This design was run with a modified .lib file in place of the original IHP SG13G2 PDK's. Gate delays, capacitances and power were changed (see the excerpt below), so these are not the results of the original IHP SG13G2. The PDK's .lef, .gds and wire RC files are unchanged.

### src/rtl/ex_pipe_ctrl.sv
// ex_pipe_ctrl -- EX-stage pipeline sequencing controller.
//
// Purpose:
//   Drives the PC / IF-ID / ID-EX load enables and bubble flushes. It handles
//   redirects resolved in EX (taken branch, jal, jalr), load-use hazards
//   between ID and EX, and a shared multi-cycle unit (mul/div) that runs
//   through a go/done handshake with a timeout. It also keeps saturating
//   stall and flush performance counters.
//
// Handshake with the multi-cycle unit:
//   mc_go_o is a one-cycle start pulse, issued only from RUN. The unit answers
//   with a one-cycle mc_done_i pulse. No second go is issued until that done
//   arrives or the timeout abort fires. mc_abort_o is a one-cycle pulse that
//   tells the unit to drop the operation. A reset abandons the operation with
//   no abort pulse, because the unit shares rst.
//
// Ports:
//   clk, rst            clock; synchronous active-high reset
//   id_rs1_i/id_rs2_i   source register indices of the ID instruction
//   id_use_rs1_i/_rs2_i ID instruction actually reads rs1/rs2
//   ex_valid_i          EX holds a real instruction
//   ex_rd_i             EX destination register
//   ex_memread_i        EX instruction is a load
//   jump_flag_ex_i      EX resolved a taken branch / jal / jalr
//   pc_new_ex_i         EX-computed target PC
//   mc_req_ex_i         EX instruction needs the multi-cycle unit
//   mc_done_i           multi-cycle result valid (1-cycle pulse)
//   pc_write_o          PC load enable
//   pc_sel_o            1 = PC loads pc_redirect_o
//   pc_redirect_o       redirect target (always pc_new_ex_i)
//   if_id_write_o       IF/ID load enable
//   if_id_flush_o       IF/ID loads a bubble
//   id_ex_write_o       ID/EX load enable
//   id_ex_flush_o       ID/EX loads a bubble
//   mc_go_o             multi-cycle start pulse
//   mc_abort_o          multi-cycle timeout abort pulse
//   mc_err_o            sticky timeout error
//   stall_cnt_o         saturating count of cycles with the PC held
//   flush_cnt_o         saturating count of redirects taken
//   dbg_state_o         current FSM state (0 = RUN, 1 = MC_BUSY)

module ex_pipe_ctrl #(
    parameter int MC_TIMEOUT = 64,
    parameter int CNT_W      = 16
) (
    input  logic             clk,
    input  logic             rst,
    input  logic [4:0]       id_rs1_i,
    input  logic [4:0]       id_rs2_i,
    input  logic             id_use_rs1_i,
    input  logic             id_use_rs2_i,
    input  logic             ex_valid_i,
    input  logic [4:0]       ex_rd_i,
    input  logic             ex_memread_i,
    input  logic             jump_flag_ex_i,
    input  logic [31:0]      pc_new_ex_i,
    input  logic             mc_req_ex_i,
    input  logic             mc_done_i,
    output logic             pc_write_o,
    output logic             pc_sel_o,
    output logic [31:0]      pc_redirect_o,
    output logic             if_id_write_o,
    output logic             if_id_flush_o,
    output logic             id_ex_write_o,
    output logic             id_ex_flush_o,
    output logic             mc_go_o,
    output logic             mc_abort_o,
    output logic             mc_err_o,
    output logic [CNT_W-1:0] stall_cnt_o,
    output logic [CNT_W-1:0] flush_cnt_o,
    output logic             dbg_state_o
);

    // The age counter only ever needs to reach MC_TIMEOUT-1.
    localparam int            TW     = $clog2(MC_TIMEOUT);
    localparam logic [TW-1:0] T_LAST = TW'(MC_TIMEOUT - 1);

    typedef enum logic {
        RUN     = 1'b0,
        MC_BUSY = 1'b1
    } state_t;

    state_t         state;
    state_t         state_nxt;
    logic [TW-1:0]  mc_age;
    logic           redirect_take;
    logic           load_use;

    assign pc_redirect_o = pc_new_ex_i;
    assign dbg_state_o   = state;

    // A load to x0 never creates a real dependency.
    assign load_use = ex_valid_i && ex_memread_i && (ex_rd_i != 5'd0) &&
                      ((id_use_rs1_i && (id_rs1_i == ex_rd_i)) ||
                       (id_use_rs2_i && (id_rs2_i == ex_rd_i)));

    always_comb begin
        pc_write_o    = 1'b1;
        pc_sel_o      = 1'b0;
        if_id_write_o = 1'b1;
        if_id_flush_o = 1'b0;
        id_ex_write_o = 1'b1;
        id_ex_flush_o = 1'b0;
        mc_go_o       = 1'b0;
        mc_abort_o    = 1'b0;
        redirect_take = 1'b0;
        state_nxt     = state;

        if (rst) begin
            // Freeze the pipeline and fill both stage registers with bubbles.
            pc_write_o    = 1'b0;
            if_id_write_o = 1'b0;
            id_ex_write_o = 1'b0;
            if_id_flush_o = 1'b1;
            id_ex_flush_o = 1'b1;
            state_nxt     = RUN;
        end else begin
            case (state)
                RUN: begin
                    if (ex_valid_i && jump_flag_ex_i) begin
                        // The redirect beats a load-use stall because the ID
                        // instruction is on the wrong path and gets squashed.
                        redirect_take = 1'b1;
                        pc_sel_o      = 1'b1;
                        if_id_flush_o = 1'b1;
                        id_ex_flush_o = 1'b1;
                    end else if (ex_valid_i && mc_req_ex_i) begin
                        mc_go_o       = 1'b1;
                        pc_write_o    = 1'b0;
                        if_id_write_o = 1'b0;
                        id_ex_write_o = 1'b0;
                        state_nxt     = MC_BUSY;
                    end else if (load_use) begin
                        pc_write_o    = 1'b0;
                        if_id_write_o = 1'b0;
                        id_ex_flush_o = 1'b1;
                    end
                end
                MC_BUSY: begin
                    if (mc_done_i) begin
                        // Release in the done cycle so ID/EX picks up the
                        // next instruction without a dead cycle.
                        state_nxt = RUN;
                    end else if (mc_age == T_LAST) begin
                        mc_abort_o = 1'b1;
                        state_nxt  = RUN;
                    end else begin
                        pc_write_o    = 1'b0;
                        if_id_write_o = 1'b0;
                        id_ex_write_o = 1'b0;
                    end
                end
                default: state_nxt = RUN;
            endcase
        end
    end

    always_ff @(posedge clk) begin
        if (rst) begin
            state       <= RUN;
            mc_age      <= '0;
            mc_err_o    <= 1'b0;
            stall_cnt_o <= '0;
            flush_cnt_o <= '0;
        end else begin
            state <= state_nxt;

            if (mc_go_o) begin
                mc_age <= '0;
            end else if (state == MC_BUSY) begin
                mc_age <= mc_age + TW'(1);
            end

            if (mc_abort_o) begin
                mc_err_o <= 1'b1;
            end

            if (!pc_write_o && (stall_cnt_o != '1)) begin
                stall_cnt_o <= stall_cnt_o + CNT_W'(1);
            end

            if (redirect_take && (flush_cnt_o != '1)) begin
                flush_cnt_o <= flush_cnt_o + CNT_W'(1);
            end
        end
    end

endmodule

### config.mk
export PLATFORM = ihp-sg13g2
export DESIGN_NAME = ex_pipe_ctrl
export DESIGN_NICKNAME = d
export VERILOG_FILES = /design/src/rtl/ex_pipe_ctrl.sv
export SDC_FILE = /design/constraint.sdc
export NUM_CORES = 1
export LEC_CHECK = 0
export ABC_AREA = 1
export BUFFER_PORTS_ARGS = -buffer_cell sg13g2_buf_2
export CORE_MARGIN = 30
export CORE_UTILIZATION = 50
export CTS_BUF_LIST = sg13g2_buf_8
export CTS_CLUSTER_DIAMETER = 200
export DETAILED_ROUTE_END_ITERATION = 8
export LIB_FILES = /design/modified/sg13g2_stdcell_typ_1p20V_25C.lib
export PLACE_DENSITY_LB_ADDON = 0.3
export SLEW_MARGIN = 30
export SYNTH_ARGS = -nofsm -noshare
export SYNTH_HDL_FRONTEND = slang
export SYNTH_SLANG_ARGS = --single-unit
export TNS_END_PERCENT = 10
### constraint.sdc
create_clock -name clk -period 3.1 [get_ports clk]
set_input_delay 0.155 -clock clk [delete_from_list [all_inputs] [get_ports clk]]
set_output_delay 0.155 -clock clk [all_outputs]
set_load 0.01 [all_outputs]
### ihp-sg13g2_excerpts/config.mk
# Excerpt of ihp-sg13g2/config.mk
# The design's config.mk overrides what is set with ?=.
export DONT_USE_CELLS += \
sg13g2_lgcp_1 \
sg13g2_sighold \
sg13g2_slgcp_1 \
sg13g2_dfrbp_2
export IO_PLACER_V ?= Metal2
export IO_PLACER_H ?= Metal3
export CORE_MARGIN ?= 17.5
export PLACE_DENSITY ?= 0.65
export MIN_ROUTING_LAYER    ?= Metal2
export MAX_ROUTING_LAYER    ?= Metal5
### ihp-sg13g2_excerpts/tech.lef
# Excerpt of ihp-sg13g2/lef/sg13g2_tech.lef
LAYER Metal1
  TYPE ROUTING ;
  DIRECTION HORIZONTAL ;
  PITCH 0.42 ;
  WIDTH 0.16 ;
END Metal1
LAYER Metal2
  TYPE ROUTING ;
  DIRECTION VERTICAL ;
  PITCH 0.48 ;
  WIDTH 0.20 ;
END Metal2
LAYER Metal3
  TYPE ROUTING ;
  DIRECTION HORIZONTAL ;
  PITCH 0.42 ;
  WIDTH 0.20 ;
END Metal3
LAYER Metal4
  TYPE ROUTING ;
  DIRECTION VERTICAL ;
  PITCH 0.48 ;
  WIDTH 0.20 ;
END Metal4
LAYER Metal5
  TYPE ROUTING ;
  DIRECTION HORIZONTAL ;
  PITCH 0.42 ;
  WIDTH 0.20 ;
END Metal5
# Excerpt of ihp-sg13g2/lef/sg13g2_stdcell.lef
SITE CoreSite
  CLASS CORE ;
  SIZE 0.48 BY 3.78 ;
END CoreSite
### ihp-sg13g2_excerpts/setRC.tcl
# Excerpt of ihp-sg13g2/setRC.tcl
# Resistance in kohm and capacitance in pF, per um of wire. Final timing uses extracted values instead.
set_layer_rc -layer Metal2 -resistance 2.53519E-03 -capacitance 1.69121E-04
set_layer_rc -layer Metal3 -resistance 1.54329E-03 -capacitance 1.82832E-04
set_layer_rc -layer Metal4 -resistance 6.31424E-04 -capacitance 1.66454E-04
set_layer_rc -layer Metal5 -resistance 6.84051E-04 -capacitance 8.57431E-05
set_wire_rc -signal -resistance 2.07259E-03 -capacitance 1.73072E-04
set_wire_rc -clock -resistance 2.48603E-03 -capacitance 1.44812E-04
### ihp-sg13g2_excerpts/modified/cells.lib
/* modified .lib: these are not the original PDK's values */
/* An excerpt, not the whole library; the values are the modified ones that the flow read. Cells:
   for some kinds of gate, the type with the most instances after synthesis (run 1). Some cells of
   the worst setup path after layout (run 1) are included. Delay tables are given for some arcs of
   that path, cut to the rows and columns near its slews and loads. Further tables are examples,
   with their first few index points only. Everything else is left out. */
/* /design/modified/sg13g2_stdcell_typ_1p20V_25C.lib (modified) */
library (sg13g2_stdcell_typ_1p20V_25C) {
  delay_model : table_lookup;
  capacitive_load_unit (1,pf);
  leakage_power_unit : "1pW";
  time_unit : "1ns";
  voltage_unit : "1V";
  input_threshold_pct_fall : 50;
  input_threshold_pct_rise : 50;
  nom_voltage : 1.2;
  output_threshold_pct_fall : 50;
  output_threshold_pct_rise : 50;
  slew_lower_threshold_pct_fall : 20;
  slew_lower_threshold_pct_rise : 20;
  slew_upper_threshold_pct_fall : 80;
  slew_upper_threshold_pct_rise : 80;
  power_lut_template (POWER_7x7ds1) {
    variable_1 : input_transition_time;
    variable_2 : total_output_net_capacitance;
  }
  lu_table_template (TIMING_DELAY_7x7ds1) {
    variable_1 : input_net_transition;
    variable_2 : total_output_net_capacitance;
  }
  power_lut_template (passive_POWER_7x1ds1) {
    variable_1 : input_transition_time;
  }
  cell (sg13g2_a21oi_1) {
    area : 9.072;
    cell_leakage_power : 76.6996;
    pin (Y) {
      direction : "output";
      function : "!((A1*A2)+B1)";
      max_capacitance : 0.3;
      timing () {
        related_pin : "A1";
        timing_sense : negative_unate;
        timing_type : combinational;
        cell_rise (TIMING_DELAY_7x7ds1) {
          index_1 ("0.0186, 0.0966, 0.174");
          index_2 ("0.001, 0.0234, 0.039");
          values ( \
            "0.091944, 0.350258, 0.526723", \
            "0.14239, 0.413878, 0.591173", \
            "0.170004, 0.467366, 0.646918" \
          );
        }
      }
    }
    pin (A1) {
      direction : "input";
      capacitance : 0.00226044;
    }
    pin (A2) {
      direction : "input";
      capacitance : 0.00228712;
    }
    pin (B1) {
      direction : "input";
      capacitance : 0.00215872;
    }
  }
  cell (sg13g2_and2_1) {
    area : 9.072;
    cell_leakage_power : 68.805;
    pin (X) {
      direction : "output";
      function : "(A*B)";
      max_capacitance : 0.3;
      timing () {
        related_pin : "A";
        timing_sense : positive_unate;
        timing_type : combinational;
        cell_rise (TIMING_DELAY_7x7ds1) {
          index_1 ("0.0186, 0.0966, 0.174");
          index_2 ("0.001, 0.0234");
          values ( \
            "0.11138, 0.226938", \
            "0.165458, 0.282652", \
            "0.200946, 0.319528" \
          );
        }
      }
    }
    pin (A) {
      direction : "input";
      capacitance : 0.00175437;
    }
    pin (B) {
      direction : "input";
      capacitance : 0.00174992;
    }
  }
  cell (sg13g2_buf_1) {
    area : 7.2576;
    cell_leakage_power : 58.468;
    pin (X) {
      direction : "output";
      function : "A";
      max_capacitance : 0.3;
      timing () {
        related_pin : "A";
        timing_sense : positive_unate;
        timing_type : combinational;
        cell_rise (TIMING_DELAY_7x7ds1) {
          index_1 ("0.174, 0.3294");
          index_2 ("0.001, 0.0234, 0.039");
          values ( \
            "0.155682, 0.256168, 0.321515", \
            "0.199362, 0.304056, 0.369279" \
          );
        }
      }
      internal_power () {
        related_pin : "A";
        rise_power (POWER_7x7ds1) {
          index_1 ("0.0186, 0.0966");
          index_2 ("0.001, 0.0234");
          values ( \
            "0.00371437, 0.00398087", \
            "0.00353798, 0.00375642" \
          );
        }
      }
    }
    pin (A) {
      direction : "input";
      capacitance : 0.00153911;
    }
  }
  cell (sg13g2_dfrbpq_1) {
    area : 48.9888;
    cell_leakage_power : 265.468;
    pin (Q) {
      direction : "output";
      function : "IQ";
      max_capacitance : 0.3;
      timing () {
        related_pin : "CLK";
        timing_sense : non_unate;
        timing_type : rising_edge;
        cell_rise (TIMING_DELAY_7x7ds1) {
          index_1 ("0.0186, 0.0966");
          index_2 ("0.0234, 0.039");
          values ( \
            "0.265867, 0.317846", \
            "0.311642, 0.363761" \
          );
        }
      }
    }
    pin (CLK) {
      direction : "input";
      capacitance : 0.00271429;
      internal_power () {
        rise_power (passive_POWER_7x1ds1) {
          index_1 ("0.0186, 0.0966");
          values ( \
            "0.00839557, 0.00810198" \
          );
        }
      }
    }
    pin (D) {
      direction : "input";
      capacitance : 0.00139123;
    }
    pin (RESET_B) {
      direction : "input";
      capacitance : 0.00498493;
    }
    ff (IQ,IQN) {
      clear : "RESET_B'";
      clocked_on : "CLK";
      next_state : "D";
    }
  }
  cell (sg13g2_inv_1) {
    area : 5.4432;
    cell_leakage_power : 44.1022;
    pin (Y) {
      direction : "output";
      function : "!(A)";
      max_capacitance : 0.3;
      timing () {
        related_pin : "A";
        timing_sense : negative_unate;
        timing_type : combinational;
        cell_rise (TIMING_DELAY_7x7ds1) {
          index_1 ("0.0186, 0.0966, 0.174");
          index_2 ("0.001, 0.0234, 0.039");
          values ( \
            "0.0277623, 0.114611, 0.172985", \
            "0.0537751, 0.171962, 0.232662", \
            "0.0667701, 0.217391, 0.28517" \
          );
        }
      }
    }
    pin (A) {
      direction : "input";
      capacitance : 0.0029248;
    }
  }
  cell (sg13g2_nand2_1) {
    area : 7.2576;
    cell_leakage_power : 56.8719;
    pin (Y) {
      direction : "output";
      function : "!(A*B)";
      max_capacitance : 0.3;
    }
    pin (A) {
      direction : "input";
      capacitance : 0.00199129;
    }
    pin (B) {
      direction : "input";
      capacitance : 0.0020549;
    }
  }
  cell (sg13g2_nand2_2) {
    area : 10.8864;
    pin (Y) {
      direction : "output";
      function : "!(A*B)";
      max_capacitance : 0.6;
      timing () {
        related_pin : "A";
        timing_sense : negative_unate;
        timing_type : combinational;
        cell_fall (TIMING_DELAY_7x7ds1) {
          index_1 ("0.0966, 0.174");
          index_2 ("0.001, 0.0468, 0.078");
          values ( \
            "0.0759162, 0.265021, 0.370018", \
            "0.0943167, 0.321115, 0.432554" \
          );
        }
      }
    }
    pin (A) {
      direction : "input";
      capacitance : 0.00385822;
    }
    pin (B) {
      direction : "input";
      capacitance : 0.00394206;
    }
  }
  cell (sg13g2_nand3_1) {
    area : 9.072;
    pin (Y) {
      direction : "output";
      function : "!(A*B*C)";
      max_capacitance : 0.3;
      timing () {
        related_pin : "A";
        timing_sense : negative_unate;
        timing_type : combinational;
        cell_fall (TIMING_DELAY_7x7ds1) {
          index_1 ("0.0966, 0.174, 0.3294");
          index_2 ("0.001, 0.0234");
          values ( \
            "0.108296, 0.338646", \
            "0.133588, 0.393633", \
            "0.168708, 0.485483" \
          );
        }
      }
    }
    pin (A) {
      direction : "input";
      capacitance : 0.00198704;
    }
    pin (B) {
      direction : "input";
      capacitance : 0.00207655;
    }
    pin (C) {
      direction : "input";
      capacitance : 0.00205563;
    }
  }
  cell (sg13g2_nor2_1) {
    area : 7.2576;
    cell_leakage_power : 34.8279;
    pin (Y) {
      direction : "output";
      function : "!(A+B)";
      max_capacitance : 0.3;
      internal_power () {
        related_pin : "B";
        rise_power (POWER_7x7ds1) {
          index_1 ("0.0186, 0.0966, 0.174");
          index_2 ("0.001, 0.0234");
          values ( \
            "0.00244761, 0.00290542", \
            "0.00235621, 0.00262787", \
            "0.00252505, 0.00260363" \
          );
        }
      }
    }
    pin (A) {
      direction : "input";
      capacitance : 0.00218929;
    }
    pin (B) {
      direction : "input";
      capacitance : 0.00210172;
    }
  }
  cell (sg13g2_nor3_1) {
    area : 9.072;
    pin (Y) {
      direction : "output";
      function : "!(A+B+C)";
      max_capacitance : 0.3;
      timing () {
        related_pin : "C";
        timing_sense : negative_unate;
        timing_type : combinational;
        cell_fall (TIMING_DELAY_7x7ds1) {
          index_1 ("0.174, 0.3294");
          index_2 ("0.001, 0.0234");
          values ( \
            "0.0789496, 0.202999", \
            "0.0992618, 0.270468" \
          );
        }
      }
    }
    pin (A) {
      direction : "input";
      capacitance : 0.00216791;
    }
    pin (B) {
      direction : "input";
      capacitance : 0.00217603;
    }
    pin (C) {
      direction : "input";
      capacitance : 0.00208711;
    }
  }
  cell (sg13g2_nor3_2) {
    area : 16.3296;
    pin (Y) {
      direction : "output";
      function : "!(A+B+C)";
      max_capacitance : 0.6;
      timing () {
        related_pin : "B";
        timing_sense : negative_unate;
        timing_type : combinational;
        cell_rise (TIMING_DELAY_7x7ds1) {
          index_1 ("0.0186, 0.0966");
          index_2 ("0.001, 0.0468");
          values ( \
            "0.0854007, 0.355601", \
            "0.117802, 0.394004" \
          );
        }
      }
      timing () {
        related_pin : "C";
        timing_sense : negative_unate;
        timing_type : combinational;
        cell_rise (TIMING_DELAY_7x7ds1) {
          index_1 ("0.0966, 0.174, 0.3294, 0.6408");
          index_2 ("0.001, 0.0468, 0.078");
          values ( \
            "0.0917762, 0.373347, 0.555441", \
            "0.110604, 0.413751, 0.59577", \
            "0.136472, 0.492107, 0.679648", \
            "0.173855, 0.620279, 0.833808" \
          );
        }
      }
    }
    pin (A) {
      direction : "input";
      capacitance : 0.00414698;
    }
    pin (B) {
      direction : "input";
      capacitance : 0.0041413;
    }
    pin (C) {
      direction : "input";
      capacitance : 0.00401173;
    }
  }
  cell (sg13g2_o21ai_1) {
    area : 9.072;
    cell_leakage_power : 53.1888;
    pin (Y) {
      direction : "output";
      function : "!((A1+A2)*B1)";
      max_capacitance : 0.3;
      timing () {
        related_pin : "A1";
        timing_sense : negative_unate;
        timing_type : combinational;
        cell_rise (TIMING_DELAY_7x7ds1) {
          index_1 ("0.0186, 0.0966, 0.174");
          index_2 ("0.001, 0.0234");
          values ( \
            "0.121652, 0.407001", \
            "0.173534, 0.465978", \
            "0.207269, 0.516452" \
          );
        }
      }
    }
    pin (A1) {
      direction : "input";
      capacitance : 0.00350641;
    }
    pin (A2) {
      direction : "input";
      capacitance : 0.00347422;
    }
    pin (B1) {
      direction : "input";
      capacitance : 0.00333802;
    }
  }
  cell (sg13g2_tiehi) {
    area : 7.2576;
    cell_leakage_power : 23.2264;
    pin (L_HI) {
      direction : "output";
      function : "1";
    }
  }
  cell (sg13g2_xnor2_1) {
    area : 14.5152;
    cell_leakage_power : 74.0115;
    pin (Y) {
      direction : "output";
      function : "!(A^B)";
      max_capacitance : 0.3;
      timing () {
        related_pin : "A";
        timing_sense : non_unate;
        timing_type : combinational;
        cell_rise (TIMING_DELAY_7x7ds1) {
          index_1 ("0.0186, 0.0966, 0.174");
          index_2 ("0.001, 0.0234, 0.039");
          values ( \
            "0.0941053, 0.322498, 0.47808", \
            "0.141752, 0.378149, 0.534361", \
            "0.171352, 0.426215, 0.583776" \
          );
        }
      }
    }
    pin (A) {
      direction : "input";
      capacitance : 0.00460987;
    }
    pin (B) {
      direction : "input";
      capacitance : 0.00417241;
    }
  }
}
Results with the modified .lib:
* Cells and area after synthesis (run 1), for the excerpt's cell types
** Instances and area
- nor2_1 :: number 70, area of all instances 508.0 sq um
- nor3_1 :: number 43, area of all instances 390.1 sq um
- dfrbpq_1 :: number 40, area of all instances 1959.6 sq um
- buf_1 :: number 39, area of all instances 283.0 sq um
- nand2_1 :: number 30, area of all instances 217.7 sq um
- inv_1 :: number 29, area of all instances 157.9 sq um
- nor3_2 :: number 16, area of all instances 261.3 sq um
- xnor2_1 :: number 16, area of all instances 232.2 sq um
- nand3_1 :: number 13, area of all instances 117.9 sq um
- nand2_2 :: number 3, area of all instances 32.7 sq um
- a21oi_1 :: number 3, area of all instances 27.2 sq um
- o21ai_1 :: number 2, area of all instances 18.1 sq um
- and2_1 :: number 1, area of all instances 9.1 sq um
- tiehi :: number 1, area of all instances 7.3 sq um
- types not in the excerpt (10) :: number 47, area of all instances 515.3 sq um
- all cells :: number 353, area of all instances 4737.4 sq um

* Worst setup path after layout (run 1), arc by arc
Extracted parasitics: loads include the wires, and delays are computed at the effective capacitance, not at the whole load.
** Launch
- Path kind :: reg-to-reg
- Clock arrival at the launching flip-flop :: 0.2470 ns
** Arcs
- dfrbpq_1 :: timing arc CLK -> Q, transitions rise -> rise, wire delay to the input 0.0000 ns, slew at the input 0.0402 ns, fanout 5, load 0.0246 pF, arc delay 0.2825 ns
- nand2_2 :: timing arc A -> Y, transitions rise -> fall, wire delay to the input 0.0002 ns, slew at the input 0.1270 ns, fanout 3, load 0.0144 pF, arc delay 0.1426 ns
- nor3_2 :: timing arc C -> Y, transitions fall -> rise, wire delay to the input 0.0002 ns, slew at the input 0.1081 ns, fanout 4, load 0.0151 pF, arc delay 0.1821 ns
- nand3_1 :: timing arc A -> Y, transitions rise -> fall, wire delay to the input 0.0001 ns, slew at the input 0.1780 ns, fanout 3, load 0.0143 pF, arc delay 0.2893 ns
- nor3_2 :: timing arc C -> Y, transitions fall -> rise, wire delay to the input 0.0001 ns, slew at the input 0.2487 ns, fanout 5, load 0.0169 pF, arc delay 0.2367 ns
- nand3_1 :: timing arc A -> Y, transitions rise -> fall, wire delay to the input 0.0002 ns, slew at the input 0.2155 ns, fanout 2, load 0.0095 pF, arc delay 0.2472 ns
- nor3_2 :: timing arc C -> Y, transitions fall -> rise, wire delay to the input 0.0000 ns, slew at the input 0.2039 ns, fanout 3, load 0.0114 pF, arc delay 0.1869 ns
- nand3_1 :: timing arc A -> Y, transitions rise -> fall, wire delay to the input 0.0001 ns, slew at the input 0.1684 ns, fanout 2, load 0.0069 pF, arc delay 0.1992 ns
- nor3_2 :: timing arc C -> Y, transitions fall -> rise, wire delay to the input 0.0000 ns, slew at the input 0.1615 ns, fanout 8, load 0.0296 pF, arc delay 0.2942 ns
- buf_1 :: timing arc A -> X, transitions rise -> rise, wire delay to the input 0.0005 ns, slew at the input 0.2963 ns, fanout 8, load 0.0314 pF, arc delay 0.3271 ns
- nor3_1 :: timing arc C -> Y, transitions rise -> fall, wire delay to the input 0.0001 ns, slew at the input 0.2023 ns, fanout 1, load 0.0059 pF, arc delay 0.1116 ns
- nor3_2 :: timing arc B -> Y, transitions fall -> rise, wire delay to the input 0.0001 ns, slew at the input 0.0874 ns, fanout 1, load 0.0044 pF, arc delay 0.1346 ns
** At the end point
- Data arrival time :: 2.8826 ns
- Data required time :: 3.1871 ns
- Path slack :: 0.3045 ns

Results with the modified .lib:
==> results of run 1 <==
[path summary, 6_finish.rpt]
kind	from	endpoint
min	rst	flush_cnt_o[4]
max reg2reg	flush_cnt_o[0]	flush_cnt_o[7]
max	flush_cnt_o[0]	flush_cnt_o[7]
min reg2reg	stall_cnt_o[5]	stall_cnt_o[5]
[metrics by stage]
step	std cells	hold WS [ns]
6_report	435	0.219
5_1_grt	435	0.224
4_1_cts	435	0.211
3_5_place_dp	426	0.310
3_3_place_gp	426	0.310
2_1_floorplan	392	0.354
[kinds of logic (layout without fill, tap and decap cells)]
| family | after synthesis | in the layout | share of synthesized area, % |
|---|---|---|---|
| other | 1 | 40 | 0.153 |
| buffers and inverters | 71 | 114 | 10.6 |
| AO/OA/AOI/OAI | 7 | 7 | 1.49 |
| AND/OR/NAND/NOR | 213 | 213 | 39.9 |
| XOR/XNOR | 21 | 21 | 6.43 |
| flip-flops | 40 | 40 | 41.4 |
[flip-flops by register name, summed over array words and instances, names as in the netlist]
| name | count |
|---|---|
| mc_age | 6 |
| flush_cnt_o | 16 |
| dbg_state_o | 1 |
| stall_cnt_o | 16 |
| mc_err_o | 1 |
[worst max-delay path, delay by kind of cell (launching register included)]
kind,cells,cell delay (ns)
flops,1,0.28
simple gates,10,2.02
buf+inv,1,0.33
[cell usage in the layout, fill, tap and decap left out]
cell	instances
sg13g2_nor2_1	70
sg13g2_buf_8	9
sg13g2_nor3_2	16
sg13g2_nor4_1	3
sg13g2_nand2_1	30
sg13g2_nand3_1	13
sg13g2_tiehi	40
sg13g2_nor3_1	43
sg13g2_nor2_2	3
sg13g2_a21oi_1	3
sg13g2_nand4_1	3
sg13g2_o21ai_1	2
sg13g2_nand2_2	3
sg13g2_buf_1	11
sg13g2_nor2b_2	1
sg13g2_a21o_1	2
sg13g2_xnor2_1	16
sg13g2_inv_1	29
sg13g2_xor2_1	5
sg13g2_dfrbpq_1	40
sg13g2_and2_1	1
sg13g2_nor2b_1	20
sg13g2_buf_2	65
sg13g2_nand2b_1	7
[metal layers]
layer	part of all wire [%]	routed length (µm)	GRT usage, %
Metal2	56	5320	13.6
Metal3	42	3970	7.86
Metal4	1.8	174	0.0929
Metal5	0	0	0
[cell type report]
class	instances	area [µm²]	area share, %
Sequential cell	40	1960	35.3
Clock buffer	9	212	3.82
Multi-Input combinational cell	241	2270	40.8
Tie cell	40	290	5.22
Timing Repair Buffer	76	670	12.0
Inverter	29	158	2.84
[power groups by stage]
stage | clock network (mW) | logic, mW | registers (mW)
2_1_floorplan | 0 | 0.0599 | 0.557
3_3_place_gp | 0 | 0.0797 | 0.555
3_5_place_dp | 0 | 0.0806 | 0.556
4_1_cts | 0.270 | 0.0810 | 0.549
5_1_grt | 0.288 | 0.0911 | 0.550
6_report | 0.261 | 0.0801 | 0.549
==> out/metrics.sh, run 1 <==
WORST-ENDPOINT-ARRIVAL_NS=2.88
RR_WORST_DEPTH=11
TOP_LEVEL_PORTS=130
IR_DROP_V=0.00281
FINALPOWER_mW=0.890
FINALCLOCKSKEW_NS=0.00548
SYNTH-MAIN-FF-CELL='sg13g2_dfrbpq_1'
SYNTH_WARNINGS=1
POWER.STATIC_LEAKAGE_nW=105
NETSWITCHINGPOWER_mW=0.176
P_SW_SHARE_PCT=19.8
AREA_DELTA_SYNTH_FINAL_PCT=17.3
ANT_NETS=0
FINALWIRELENGTH_MM=9.47
VIA_COUNT=2230
GPL.FINAL_WEIGHTED_CONGESTION=0.525
SETUP_SLACK_ON_THE_WORST_FLOP_TO_FLOP_PATH_NS=0.30
CLOCK.FMAX_MHz=358
TIGHTESTPINTRANSITION_NS=0.358
INITIAL_UTILIZATION_PCT=51.7
POSTPLACECELLAREA_MM2=0.00535
LAYOUT_MIN_CYCLE_TIME_NS=2.80
POST-ROUTE-UTIL_PCT=60.7
SEQ_AREA_FRAC_SYNTH_PCT=41.4
PLACEABLECOREAREA_MM2=0.00916
REPORT.FINAL.SLEW_VIOL_COUNT=0
SLEW-LIMIT-HEADROOM_PCT=85.7
ANTENNA_CELL_COUNT=0
RSZ0062_AT_GRT='false'
FINAL_NET_COUNT=493
SETUP_WS_NS=0.305
SYNTH_AREA_LEADER_CELL='sg13g2_dfrbpq_1'
TAPCELLCOUNT=0
DIE-HEIGHT_UM=157
HTREEDEPTH=3
SYNTHTOPCELLSBYAREA='sg13g2_dfrbpq_1 41%, sg13g2_nor2_1 11%, sg13g2_nor3_1 8.2%, sg13g2_buf_1 6.0%, sg13g2_nor3_2 5.5%'
P_INT_mW=0.714
CTS_RESIZED=0
CTS.SINK_COUNT=40
P_SEQ_SHARE_PCT=61.7
CTS_BUFFER_DEPTH=2
FINALHOLDVIOLCOUNT=0
CTS_HOLD_BUFFERS=0
FINAL.FILL_COUNT=518
SYNTHMOSTINSTANTIATEDCELL='sg13g2_nor2_1'
BUFFER_PORTS.INSERTED=65
HOLD_DEPTH=2
CRITPATHMOSTFREQUENTCELL='sg13g2_nor3_2'
STDCELL_AREA_MM2=0.00556
DETAILEDROUTE.FIRSTITERATIONVIOLATIONS=144
CTS_ROOT_BUFFER='sg13g2_buf_8'
GRT_USE_TOTAL_PCT=5.22
DIE_WIDTH_UM=157
NUMCTSBUFFERS=9
ANTENNA_FOUND_INITIAL=0
SHARE_COMB_OF_TOTAL_POWER_PCT=9.0
CRITICAL_PATH_REQUIRED_NS=3.19
CRIT_CHAIN='nand2_2 > nor3_2 > nand3_1 > nor3_2 > nand3_1 > nor3_2 > nand3_1 > nor3_2 > buf_1 > nor3_1 > nor3_2'
DETAILEDROUTE.FIRSTPASSITERATIONCOUNT=4
SYNTH_TOP_AREA_SHARE_PCT=41.4
CRITICAL_PATH_PEAK_FANOUT=8
SYNTH_CELLS=353
WIRE_LENGTH_OF_THE_FIRST_GLOBAL_ROUTING_PASS_MM=14.3
NUMBER_OF_GLOBAL_ROUTE_VIAS_BEFORE_REPAIR=2253
DRV_FANOUT=0
VIASPERCELL=5.13
WORSTSETUPSTARTPOINTTYPE='flip-flop'
PLACEMENT.SETUP.WORST_SLACK_NS=0.320
SETUP.WORST_PATH.END_CLASS='flip-flop'
SETUP-VIOLATIONS-FINAL=0
POST_DETAILED_ROUTE_DRC_MARKER_COUNT=0
POST_SYNTH_INSTANCE_AREA_MM2=0.00474
OUTCOME='complete, no violations'
FIN_TNS_SETUP_NS=0
CLKTRANSATPATHREGS_NS=0.04
ROWS=25
POST-ROUTE-PERIOD-UTIL_PCT=90.2
CLOCK_TREE_FROM_TRITONCTS='built'
PLACE.DETAILED.HPWL_MM=7.87
CTS_POST_SETUP_BUFFERS_INSERTED=0
POWER.CLOCK.FRACTION_PCT=29.3
WORSTSKEWPAIRLATENCY_NS=0.25
CAP_VIOLATIONS=0
DRIVE_ABOVE_1_SHARE_PCT=22.3
NETLIST_CELL_TYPES=24
SLOWEST_STAGE='sg13g2_buf_1'
ROUTEDWLPERCELL_UM=21.8
POWER_DENSITY_mW_PER_MM2=160
GRT_START_MAX_NET_PINS=9
DESIGN.DIE.AREA_MM2=0.0248
SYNTH_SEQ_CELLS=40
POSTSYNTHAREAPERCELL_UM2=13.4
YOSYS-TOP-CELLS-COUNT='70 x sg13g2_nor2_1, 43 x sg13g2_nor3_1, 40 x sg13g2_dfrbpq_1'
CPPEAKSTAGEDELAY_NS=0.33
HOLDCRITPATHCLASS='input port to flip-flop'
KIND_OF_CRITICAL_PATH='flip-flop to flip-flop'
GRT_OVERFLOW=0
Power figures use the tool's default switching activity.
==> run 2, diff against run 1 <==
==> constraint.sdc (replaced) <==
create_clock -name clk -period 3.1 [get_ports clk]
set_input_delay 0 -clock clk [delete_from_list [all_inputs] [get_ports clk]]
set_output_delay 0 -clock clk [all_outputs]
set_load 0.01 [all_outputs]
Results with the modified .lib:
==> out/metrics.sh, run 2 (synthesized netlist as in run 1, its figures left out) <==
INITIAL_UTILIZATION_PCT=51.7  # unchanged
CTS_HOLD_BUFFERS=0  # unchanged
NETSWITCHINGPOWER_mW=0.175  # -0.65%
POST-ROUTE-PERIOD-UTIL_PCT=90.8  # +0.61 points
CAP_VIOLATIONS=0  # unchanged
DIE_WIDTH_UM=157  # unchanged
POWER.CLOCK.FRACTION_PCT=29.1  # -0.2 points
CLOCK_TREE_FROM_TRITONCTS='built'
SETUP.WORST_PATH.END_CLASS='flip-flop'
DETAILEDROUTE.FIRSTITERATIONVIOLATIONS=130  # -9.7%
CRITICAL_PATH_REQUIRED_NS=3.18  # about the same
KIND_OF_CRITICAL_PATH='flip-flop to flip-flop'
BUFFER_PORTS.INSERTED=65  # unchanged
P_INT_mW=0.714  # about the same
CTS_ROOT_BUFFER='sg13g2_buf_8'
WIRE_LENGTH_OF_THE_FIRST_GLOBAL_ROUTING_PASS_MM=14.4  # +0.71%
PLACE.DETAILED.HPWL_MM=7.99  # +1.5%
WORSTSETUPSTARTPOINTTYPE='flip-flop'
DRV_FANOUT=0  # unchanged
ANTENNA_CELL_COUNT=0  # unchanged
CLOCK.FMAX_MHz=355  # -0.68%
RSZ0062_AT_GRT='false'
DIE-HEIGHT_UM=157  # unchanged
MOSTFREQUENTLAYOUTCELLS='70 x sg13g2_nor2_1, 65 x sg13g2_buf_2, 43 x sg13g2_nor3_1'
NUMCTSBUFFERS=9  # unchanged
ANTENNA_FOUND_INITIAL=0  # unchanged
FINALHOLDVIOLCOUNT=0  # unchanged
FIN_TNS_SETUP_NS=0  # unchanged
P_SW_SHARE_PCT=19.7  # -0.11 points
WORSTSKEWPAIRLATENCY_NS=0.25  # about the same
GRT_USE_TOTAL_PCT=5.32  # +0.10 points
HOLDCRITPATHCLASS='input port to primary output'
IR_DROP_V=0.00182  # -35%
SHARE_COMB_OF_TOTAL_POWER_PCT=9.2  # +0.2 points
DETAILEDROUTE.FIRSTPASSITERATIONCOUNT=4  # unchanged
PLACEABLECOREAREA_MM2=0.00916  # unchanged
TOP_LEVEL_PORTS=130  # unchanged
FINAL_NET_COUNT=497  # +0.81%
CTS.SINK_COUNT=40  # unchanged
NUMBER_OF_GLOBAL_ROUTE_VIAS_BEFORE_REPAIR=2260  # +0.31%
OUTCOME='complete, no violations'
DESIGN.DIE.AREA_MM2=0.0248  # unchanged
ROWS=25  # unchanged
CRITICAL_PATH_PEAK_FANOUT=8  # unchanged
AREA_DELTA_SYNTH_FINAL_PCT=17.9
POST_DETAILED_ROUTE_DRC_MARKER_COUNT=0  # unchanged
GPL.FINAL_WEIGHTED_CONGESTION=0.525  # about the same
CLKTRANSATPATHREGS_NS=0.04  # about the same
SLEW-LIMIT-HEADROOM_PCT=86.9  # +1.1 points
TAPCELLCOUNT=0  # unchanged
CTS_BUFFER_DEPTH=2  # unchanged
POWER_DENSITY_mW_PER_MM2=159  # -0.64%
TIGHTESTPINTRANSITION_NS=0.329  # -0.0288 ns
REG_TOP3='flush_cnt_o (16), stall_cnt_o (16), mc_age (6)'
GRT_OVERFLOW=0  # unchanged
REPORT.FINAL.SLEW_VIOL_COUNT=0  # unchanged
POWER.STATIC_LEAKAGE_nW=105  # -0.22%
GRT_START_MAX_NET_PINS=9  # unchanged
LAYOUT.CELLS.MOST_COMMON='sg13g2_nor2_1'
SETUP_SLACK_ON_THE_WORST_FLOP_TO_FLOP_PATH_NS=0.29  # -0.02 ns
FINALCLOCKSKEW_NS=0.00413  # -0.00135 ns
POST-ROUTE-UTIL_PCT=61.0  # +0.32 points
FINALWIRELENGTH_MM=9.59  # +1.3%
CTS_POST_SETUP_BUFFERS_INSERTED=0  # unchanged
DRIVE_ABOVE_1_SHARE_PCT=22.1  # -0.20 points
LAYOUT_MIN_CYCLE_TIME_NS=2.81  # +0.0191 ns
ANT_NETS=0  # unchanged
ROUTEDWLPERCELL_UM=21.8  # +0.39%
SETUP-VIOLATIONS-FINAL=0  # unchanged
VIA_COUNT=2314  # +3.8%
VIASPERCELL=5.27  # +2.8%
HTREEDEPTH=3  # unchanged
WORST-ENDPOINT-ARRIVAL_NS=2.90  # +0.02 ns
CTS_RESIZED=0  # unchanged
P_SEQ_SHARE_PCT=61.8  # about the same
==> run 2: changes by cell type in the layout (fill, tap and decap cells not counted) <==
cell,change
sg13g2_buf_1,+4
==> run 2: path summary, 6_finish.rpt <==
check	cells past startpoint	endpoint	from
worst min-delay path	0	pc_redirect_o[7]	pc_new_ex_i[7]
worst min register to register	2	stall_cnt_o[5]	stall_cnt_o[5]
worst max register to register	11	flush_cnt_o[7]	flush_cnt_o[1]
worst max-delay path	11	flush_cnt_o[7]	flush_cnt_o[1]
==> run 2: per-stage QoR <==
step / instances / hold slack [ns] / power (mW) / worst slack (ns) / area, µm²
2_1_floorplan: 392 / 0.0615 / 0.617 / 0.861 / 5020
3_3_place_gp: 427 / 0.0000401 / 0.635 / 0.424 / 5350
3_5_place_dp: 427 / 0.0000401 / 0.637 / 0.309 / 5350
4_1_cts: 436 / 0.0000401 / 0.901 / 0.303 / 5560
5_1_grt: 439 / 0.0000670 / 0.932 / 0.0252 / 5590
6_report: 439 / 0.00000802 / 0.889 / 0.285 / 5590
==> run 2: layer usage <==
layer	GRT usage (%)	up-vias	wire (µm)
Metal5	0	-	0
Metal3	8.30	56	4160
Metal4	0.0929	0	255
Metal1	-	1259	-
Metal2	13.5	999	5180
==> run 2: layout make-up <==
cell class / count / area [µm²]
Sequential cell: 40 / 1960
Multi-Input combinational cell: 241 / 2270
Inverter: 29 / 158
Timing Repair Buffer: 80 / 699
Clock buffer: 9 / 212
Fill cell: 525 / 3580
Tie cell: 40 / 290
==> run 2: critical path, stage by stage, from the launching register on <==
cell,delay (ns)
sg13g2_dfrbpq_1,0.26
sg13g2_nand2_2,0.15
sg13g2_nor3_2,0.18
sg13g2_nand3_1,0.29
sg13g2_nor3_2,0.25
sg13g2_nand3_1,0.26
sg13g2_nor3_2,0.19
sg13g2_nand3_1,0.21
sg13g2_nor3_2,0.29
sg13g2_buf_1,0.31
sg13g2_nor3_1,0.13
sg13g2_nor3_2,0.14
==> run 2: power groups by stage <==
stage / clock, mW / sequential, mW / combinational [mW]
floorplan: 0 / 0.557 / 0.0599
global placement: 0 / 0.555 / 0.0798
detailed placement: 0 / 0.556 / 0.0816
CTS: 0.270 / 0.549 / 0.0821
global route: 0.289 / 0.550 / 0.0927
finish: 0.258 / 0.549 / 0.0815
==> run 3, diff against run 2 <==
CORE_MARGIN = 25   (was 30)
clock period = 2.9 ns   (was 3.1 ns; I/O delays follow)
Results with the modified .lib:
==> out/metrics.sh, run 3 (synthesized netlist as in run 1, its figures left out) <==
DRIVE_ABOVE_1_SHARE_PCT=22.4  # +0.35 points
IR_DROP_V=0.00235  # +29%
LAYOUT_MIN_CYCLE_TIME_NS=2.76  # -0.0536 ns
DESIGN.DIE.AREA_MM2=0.0217  # -12%
KIND_OF_CRITICAL_PATH='flip-flop to flip-flop'
POST_DETAILED_ROUTE_DRC_MARKER_COUNT=0  # unchanged
BUFFER_PORTS.INSERTED=65  # unchanged
SETUP.WORST_PATH.END_CLASS='flip-flop'
FINAL_NET_COUNT=508  # +2.2%
WORSTSETUPSTARTPOINTTYPE='flip-flop'
LAYOUT.CELLS.MOST_COMMON='sg13g2_nor2_1'
POWER_DENSITY_mW_PER_MM2=168  # +5.4%
ROUTEDLENGTHMETAL2_MM=5.36  # +3.5%
ANT_NETS=0  # unchanged
NUMCTSBUFFERS=9  # unchanged
REG_TOP3='flush_cnt_o (16), stall_cnt_o (16), mc_age (6)'
WORSTSKEWPAIRLATENCY_NS=0.25  # about the same
PLACE.DETAILED.HPWL_MM=8.01  # +0.28%
HTREEDEPTH=3  # unchanged
OUTCOME='complete, no violations'
ROWS=25  # unchanged
VIA_COUNT=2386  # +3.1%
DETAILROUTE.WIRELENGTH.METAL3_MM=4.27  # +2.8%
DIE_WIDTH_UM=147  # -6.4%
TIGHTESTPINTRANSITION_NS=0.268  # -0.0609 ns
TOP_LEVEL_PORTS=130  # unchanged
WL_METAL4_UM=290  # +14%
SLEW-LIMIT-HEADROOM_PCT=89.3  # +2.4 points
POWER.STATIC_LEAKAGE_nW=104  # -1.2%
ANTENNA_FOUND_INITIAL=0  # unchanged
FINALCLOCKSKEW_NS=0.00401  # -0.000120 ns
DRV_FANOUT=0  # unchanged
CLOCK_TREE_FROM_TRITONCTS='built'
NUMBER_OF_GLOBAL_ROUTE_VIAS_BEFORE_REPAIR=2368  # +4.8%
ANTENNA_CELL_COUNT=0  # unchanged
ROUTEDWLPERCELL_UM=22.0  # +0.93%
FINALPOWER_mW=0.952  # +7.1%
REPORT.FINAL.SLEW_VIOL_COUNT=0  # unchanged
CRITICAL_PATH_PEAK_FANOUT=7  # -1
CTS_HOLD_BUFFERS=0  # unchanged
VIASPERCELL=5.30  # +0.59%
GRT_OVERFLOW=0  # unchanged
CTS.SINK_COUNT=40  # unchanged
HOLDCRITPATHCLASS='input port to primary output'
WIRE_LENGTH_OF_THE_FIRST_GLOBAL_ROUTING_PASS_MM=15.1  # +5.2%
FINAL.FILL_COUNT=495  # -5.7%
GRT_USE_TOTAL_PCT=6.19  # +0.87 points
PLACEABLECOREAREA_MM2=0.00912  # -0.50%
DETAILEDROUTE.FIRSTPASSITERATIONCOUNT=4  # unchanged
DETAILEDROUTE.FIRSTITERATIONVIOLATIONS=209  # +61%
CLKTRANSATPATHREGS_NS=0.04  # about the same
INITIAL_UTILIZATION_PCT=52.0  # +0.26 points
CRITICAL_PATH_REQUIRED_NS=2.98  # -0.20 ns
TAPCELLCOUNT=0  # unchanged
FINALWIRELENGTH_MM=9.92  # +3.5%
MOSTFREQUENTLAYOUTCELLS='69 x sg13g2_nor2_1, 68 x sg13g2_buf_2, 43 x sg13g2_nor3_1'
CAP_VIOLATIONS=0  # unchanged
HOLD_SLACK_NS=0.00000779  # -0.000000223 ns
GRT_START_MAX_NET_PINS=9  # unchanged
FINALHOLDVIOLCOUNT=0  # unchanged
CLOCK.FMAX_MHz=362  # +1.9%
WORST-ENDPOINT-ARRIVAL_NS=2.84  # -0.06 ns
GPL.FINAL_WEIGHTED_CONGESTION=0.564  # +7.4%
AREA_DELTA_SYNTH_FINAL_PCT=19.8
CTS_BUFFER_DEPTH=2  # unchanged
CTS_ROOT_BUFFER='sg13g2_buf_8'
RSZ0062_AT_GRT='true'
STDCELL_AREA_MM2=0.00568  # +1.6%
POSTPLACECELLAREA_MM2=0.00537  # +0.27%
DIE-HEIGHT_UM=147  # -6.4%
SETUP-VIOLATIONS-FINAL=0  # unchanged
POST-ROUTE-PERIOD-UTIL_PCT=95.2  # +4.4 points
[run 3: cell type report]
| cell class | count | area, µm² | area share, % |
|---|---|---|---|
| clock buffers | 9 | 212 | 3.74 |
| inverters | 29 | 158 | 2.78 |
| tie cells | 40 | 290 | 5.12 |
| repair buffers | 91 | 784 | 13.8 |
| multi-input cells | 241 | 2270 | 40.0 |
| flip-flops and latches | 40 | 1960 | 34.5 |
[run 3: worst max-delay path, stage by stage (launching register included)]
cell and delay, ns:
sg13g2_dfrbpq_1 0.27, sg13g2_nand2_2 0.14, sg13g2_nor3_2 0.18, sg13g2_nand3_1 0.29, sg13g2_nor3_2 0.24, sg13g2_nand3_1 0.25, sg13g2_nor3_2 0.18, sg13g2_nand3_1 0.25
sg13g2_nor3_2 0.28, sg13g2_buf_1 0.20, sg13g2_buf_1 0.11, sg13g2_nor3_1 0.07, sg13g2_nor3_2 0.13
[run 3: layer usage]
metal | up-vias | share of wire [%] | GRT usage, %
Metal1 | 1280 | - | -
Metal2 | 1054 | 54 | 15.9
Metal3 | 52 | 43 | 9.55
Metal4 | 0 | 2.9 | 0.0424
Metal5 | - | 0 | 0
[run 3: final timing paths]
| check | startpoint | endpoint | slack [ns] | depth (start not counted) |
|---|---|---|---|---|
| max | flush_cnt_o[0] | flush_cnt_o[8] | 0.14 | 12 |
| min | pc_new_ex_i[27] | pc_redirect_o[27] | 0.000008 | 0 |
| max reg2reg | flush_cnt_o[0] | flush_cnt_o[8] | 0.14 | 12 |
| min reg2reg | mc_age[1] | mc_age[1] | 0.39 | 2 |
[run 3: metrics by stage]
step	TNS, ns	utilization [%]	std cells	setup WS [ns]
finish	0	62.2	450	0.139
global route	-0.445	62.2	450	-0.0728
CTS	0	61.2	438	0.0260
detailed placement	0	58.9	429	0.0420
global placement	0	58.9	429	0.333
floorplan	0	-	392	0.661
[run 3: what timing repair did]
| action | 4_1_cts | 5_1_grt |
|---|---|---|
| setup buffers | 0 | 12 |
| endpoints found under the setup margin | 0 | 22 |
| gates resized for setup | 0 | 4 |
[run 3: where the power goes]
part	internal, mW	switching [mW]
sequential	0.579	0.00876
clock	0.147	0.130
combinational	0.0378	0.0494
